File: src/rtl/reg_file_mp.sv
// Multi-port integer register file with per-register busy scoreboard for the RV32I core.
// Define REG_FILE_BYPASS_EN to forward same-cycle write data and busy state to the read ports.
module reg_file_mp #(
    parameter int XLEN         = 32,
    parameter int NUM_REGS     = 32,
    parameter int NUM_RD_PORTS = 2,
    parameter int NUM_WR_PORTS = 2,
    localparam int AW          = $clog2(NUM_REGS)
) (
    input  logic                                 clk,
    input  logic                                 rst_n,
    input  logic [NUM_RD_PORTS-1:0][AW-1:0]      rd_reg,
    output logic [NUM_RD_PORTS-1:0][XLEN-1:0]    rd_data,
    output logic [NUM_RD_PORTS-1:0]              rd_busy,
    input  logic [NUM_WR_PORTS-1:0]              wr_en,
    input  logic [NUM_WR_PORTS-1:0][AW-1:0]      wr_reg,
    input  logic [NUM_WR_PORTS-1:0][XLEN-1:0]    wr_data,
    input  logic                                 alloc_en,
    input  logic [AW-1:0]                        alloc_reg
);

    logic [XLEN-1:0]                 regs [NUM_REGS];
    logic [NUM_REGS-1:0]             busy;
    logic [NUM_REGS-1:0]             wr_hit;
    logic [NUM_REGS-1:0][XLEN-1:0]   wr_val;
    logic [NUM_REGS-1:0]             alloc_hit;

    // Ports are scanned in ascending order so the highest-index port wins a collision.
    // Entry 0 is never hit, which keeps x0 and out-of-range addresses immune.
    always_comb begin
        wr_hit    = '0;
        wr_val    = '0;
        alloc_hit = '0;
        for (int r = 1; r < NUM_REGS; r++) begin
            for (int p = 0; p < NUM_WR_PORTS; p++) begin
                if (wr_en[p] && (wr_reg[p] == AW'(r))) begin
                    wr_hit[r] = 1'b1;
                    wr_val[r] = wr_data[p];
                end
            end
            alloc_hit[r] = alloc_en && (alloc_reg == AW'(r));
        end
    end

    always_ff @(posedge clk or negedge rst_n) begin
        if (!rst_n) begin
            for (int r = 0; r < NUM_REGS; r++) begin
                regs[r] <= '0;
            end
            busy <= '0;
        end else begin
            for (int r = 1; r < NUM_REGS; r++) begin
                if (wr_hit[r]) begin
                    regs[r] <= wr_val[r];
                end
                // An allocate belongs to a younger producer than any same-cycle write.
                if (alloc_hit[r]) begin
                    busy[r] <= 1'b1;
                end else if (wr_hit[r]) begin
                    busy[r] <= 1'b0;
                end
            end
        end
    end

    always_comb begin
        rd_data = '0;
        rd_busy = '0;
        for (int p = 0; p < NUM_RD_PORTS; p++) begin
            if ((rd_reg[p] != '0) && (int'(rd_reg[p]) < NUM_REGS)) begin
                rd_data[p] = regs[rd_reg[p]];
                rd_busy[p] = busy[rd_reg[p]];
`ifdef REG_FILE_BYPASS_EN
                if (wr_hit[rd_reg[p]]) begin
                    rd_data[p] = wr_val[rd_reg[p]];
                    rd_busy[p] = alloc_hit[rd_reg[p]];
                end
`endif
            end
        end
    end

endmodule
File: config.mk
export PLATFORM = ihp-sg13g2
export DESIGN_NAME = reg_file_mp
export DESIGN_NICKNAME = d
export VERILOG_FILES = /design/src/rtl/reg_file_mp.sv
export SDC_FILE = /design/constraint.sdc
export NUM_CORES = 2
export LEC_CHECK = 0
export BUFFER_PORTS_ARGS = -buffer_cell sg13g2_buf_2
export CAP_MARGIN = 10
export CORE_AREA = 20 20 481 484
export CTS_CLUSTER_DIAMETER = 120
export DETAILED_ROUTE_END_ITERATION = 6
export DIE_AREA = 0 0 501 504
export MAX_ROUTING_LAYER = Metal4
export PLACE_DENSITY = 0.85
export SLEW_MARGIN = 20
export SYNTH_ARGS = -nofsm -noshare
export SYNTH_HDL_FRONTEND = slang
export SYNTH_SLANG_ARGS = --single-unit
File: constraint.sdc
create_clock -name clk -period 4.27 [get_ports clk]
set_clock_uncertainty 0.2 [all_clocks]
set_input_delay 0.854 -clock clk [delete_from_list [all_inputs] [get_ports clk]]
set_output_delay 0.854 -clock clk [all_outputs]
set_load 0.1 [all_outputs]
# Word level (Yosys, flattened, before mapping)
# Index checks and enable logic that the tools add are counted.
[totals]
regBits = 1023
input_bits = 94
wordCells = 487
[classes]
magnitude_cmp = 4
eq_ne = 93
n_mux = 200
n_bitwise = 2
reduce_logical = 126
[op_table]
columns = ["cell", "n"]
rows = [
  ["$mux W32", 68],
  ["$bmux W32 S5", 2],
  ["$eq A5 B5 Y1 const B", 48],
  ["$mux W1", 128],
  ["$eq A5 B4 Y1 const B", 24],
  ["$logic_and A1 B1 Y1", 93],
  ["$reduce_bool A2 Y1", 31],
  ["$eq A5 B3 Y1 const B", 12],
  ["$eq A5 B2 Y1 const B", 6],
  ["$eq A5 B1 Y1 const B", 3],
  ["$ge A6 B6 Y1 const B", 2],
  ["$lt A5 B6 Y1 const B", 2],
  ["$not A5 Y6", 2],
  ["$bmux W1 S5", 2],
  ["$reduce_bool A5 Y1", 2],
]

# Depth between registers and ports, before layout
[depth]
word_depth = 6
depth_mapped = 10

# Worst setup path after synthesis
# Ideal clock, no wire load.
[synth_path]
path_kind = "in2out"
startpoint = "in rd_reg[7] in the netlist's numbering"
endpoint = "out rd_data[33] in the netlist's numbering"
t_arrival_ps = 2121
path_slack_ps = 1095
cell_stages = 7
n_path_buf = 3
cell_sequence = "buf_4 > buf_8 > buf_4 > mux4_1 > mux2_1 > nand2_1 > a21oi_1"
[synth_lines]
columns = ["item", "line_no", "rtl"]
rows = [
  ["from (decl)", "12", "input logic [NUM_RD_PORTS-1:0][AW-1:0] rd_reg,"],
  ["to (decl)", "13", "output logic [NUM_RD_PORTS-1:0][XLEN-1:0] rd_data,"],
]

==> results.yml <==
route:
  route.detailed.drc: 0
  viasPerCell: 8.46
  ant_nets: 0
  dr.pass1.iters: 7
  post_drt_wl_per_cell_um: 48.3
  wl_um: 390000
  dr_total_vias: 68300
  drtIter0Drc: 9602
global_route:
  grt_use_total: 0.263
  grt_pass1_vias: 61600
  grt_max_degree: 17
  antenna_found_initial: 9
  grt_pass1_wl_um: 551000
  overflow: 0
critical_path:
  rr_startpoint: "regs[129]$_DFFE_PN0P_"
  cp_cell_sequence: "buf_2 > nor2b_1 > buf_2 > a221oi_1 > nor3_1 > o21ai_1 > nand2_1 > buf_16"
  r2r_slack_ps: 3390
  worst_path_most_repeated_cell: "buf_2"
  cp.arrival_ps: 3090
  r2r_cells: 3
  required_ps: 3220
  critPathMaxFanout: 8
  crit_type: "in -> out"
  crit_path_max_incr_delay_ps: 770
  slowest_stage: "nor2b_1"
  endpoint_kind: "primary output"
  r2r_end: "regs[129]$_DFFE_PN0P_"
  worstSetupStartpointType: "input port"
sta:
  rsz0062_at_grt: "false"
  clock.fmax_mhz: 241
  setup_violations: 0
  fin_crit_sh: 0.971
  drv_slew: 0
  setup-tns-final_ps: 0
  final-hold-violation-count: 0
  drv_fanout: 1
  worst_pin_slew_ps: 1010
  period_needed_ps: 4150
  slew_headroom: 0.596
yosys:
  ys_warn_count: 1
  syn_nets: 7407
  synth_cell_type_count: 30
  synth_flop_cell: "dfrbpq_1"
  yosys.area.top_type: "dfrbpq_1"
  synth_area_leaders: "dfrbpq_1 (40%), mux4_1 (15%), a21oi_1 (8.7%)"
  syn_area_mm2: 0.127
  yosys_register_bits: 1023
  seq_area_frac_synth: 0.395
  syn_inst: 7313
  synth_area_per_cell_um2: 17.3
  synth_top_area_frac: 0.395
clocking:
  cts_root_buf: "buf_16"
  postCtsHoldBufs: 0
  post-cts-setup-buffer-count: 0
  cts_resized: 0
  cts_buffers: 178
  numClockSinks: 1023
  path_clk_slew_ps: 20
  clk_latency_ps: 420
  cts_tree: "done"
  clock_path_buffers: 4
  htreeDepth: 5
placed_design:
  dp_hpwl_um: 299000
  dp_cells: 7889
  place_congestion: 0.759
  dpl_cell_area_mm2: 0.128
  portBuffers: 159
hold_path:
  hold_path_startpoint: "busy[19]$_DFFE_PN0P_"
  min_path_type: "reg -> reg"
  min_path_cells: 2
  hold_path_end: "busy[19]$_DFFE_PN0P_"
die:
  tap_cells: 0
  die_w_um: 501
  die_area_mm2: 0.253
  core_area_mm2: 0.213
  io_pins: 160
  die_h_um: 504
  num_rows: 122
  initial_utilization: 0.597
finish:
  fin_area_mm2: 0.136
  final_cells: 8077
  final_nets: 8163
  syn2layout_area_growth_pct: 7.52
  drive_gt1_frac: 0.0989
  final_util: 0.642
power:
  p_leak_nw: 5880
  powerDensity_mw_per_mm2: 245
  vdd_drop_max_mv: 9.12
run_status:
  status: "finished, violations left"
  violations: "fanout limit"
job:
  drv_cap: 0
## sequential cells by signal (all words and copies together), names as in the netlist
signal and cells:
regs 992, busy 31
## worst max-delay path by stage
stage	startpoint	endpoint	slack [ps]
5_1_grt	rd_reg[6]	rd_data[59]	220
3_3_place_gp	rd_reg[6]	rd_data[59]	340
6_report	rd_reg[6]	rd_data[59]	120
2_1_floorplan	rd_reg[7]	rd_data[33]	1090
4_1_cts	rd_reg[6]	rd_data[59]	340
3_5_place_dp	rd_reg[6]	rd_data[53]	350
## kinds of logic (layout without fill, tap and decap cells)
kind of cell | Yosys count | in the layout | synth area share
AND/OR/NAND/NOR | 2373 | 2373 | 0.156
other | 0 | 7 | 0
AO/OA/AOI/OAI | 2247 | 2247 | 0.173
flip-flops | 1023 | 1023 | 0.395
multiplexers | 688 | 688 | 0.175
buffers and inverters | 982 | 1739 | 0.102
## power by group
part | switching, mW | internal (mW) | total [mW]
registers | 1.54 | 16.1 | 17.6
logic | 3.16 | 3.26 | 6.42
clock network | 3.24 | 6.14 | 9.39
total | 7.94 | 25.5 | 33.4
## layout by cell type, fill, tap and decap left out, types with 17 or more instances in the layout
cell type,n
a21oi_1,1219
a21oi_2,208
a221oi_1,24
a22oi_1,133
and2_1,871
buf_1,1218
buf_16,234
buf_2,235
buf_4,19
buf_8,20
dfrbpq_1,1023
mux2_1,201
mux4_1,487
nand2_1,718
nand2_2,34
nand2b_1,28
nand3b_1,17
nor2_1,448
nor2_2,26
nor2b_1,141
nor3_1,32
nor3_2,18
o21ai_1,663
## per-stage QoR
stage	power [mW]	setup WS [ps]	hold WS, ps
detailed placement	23.7	352	99.5
CTS	32.9	339	106
finish	33.4	122	114
global placement	23.4	341	95.6
floorplan	21.4	1090	71.8
global route	34.0	220	127
## layer usage
| metal | track usage | vias up | routed length [um] |
|---|---|---|---|
| Metal4 | 0.0231 | 0 | 56600 |
| Metal1 | - | 28400 | - |
| Metal3 | 0.322 | 7521 | 183000 |
| Metal2 | 0.430 | 32400 | 151000 |
| Metal5 | - | - | 0 |
## critical path: cells and delay by family
kind | cells | cell delay (ps)
compound gates | 2 | 320
buf+inv | 3 | 660
simple gates | 3 | 1240
## layout make-up
class,instances,area [um^2]
Inverter,12,65.3
Fill cell,9515,76100
Timing Repair Buffer,1546,14200
Antenna cell,7,38.1
Sequential cell,1023,50100
Clock inverter,1,10.9
Multi-Input combinational cell,5308,63800
Clock buffer,180,8160
## cell usage after synthesis, drive strengths merged (31+ instances only)
library cell and number:
nor2 474, mux2 201, nand2b 31, buf 970, o21ai 663, and2 871
mux4 487, nor2b 141, dfrbpq 1023, nor3 50, a22oi 133, nand2 752
a21oi 1427
No activity file was read; power rests on OpenSTA's default activity.
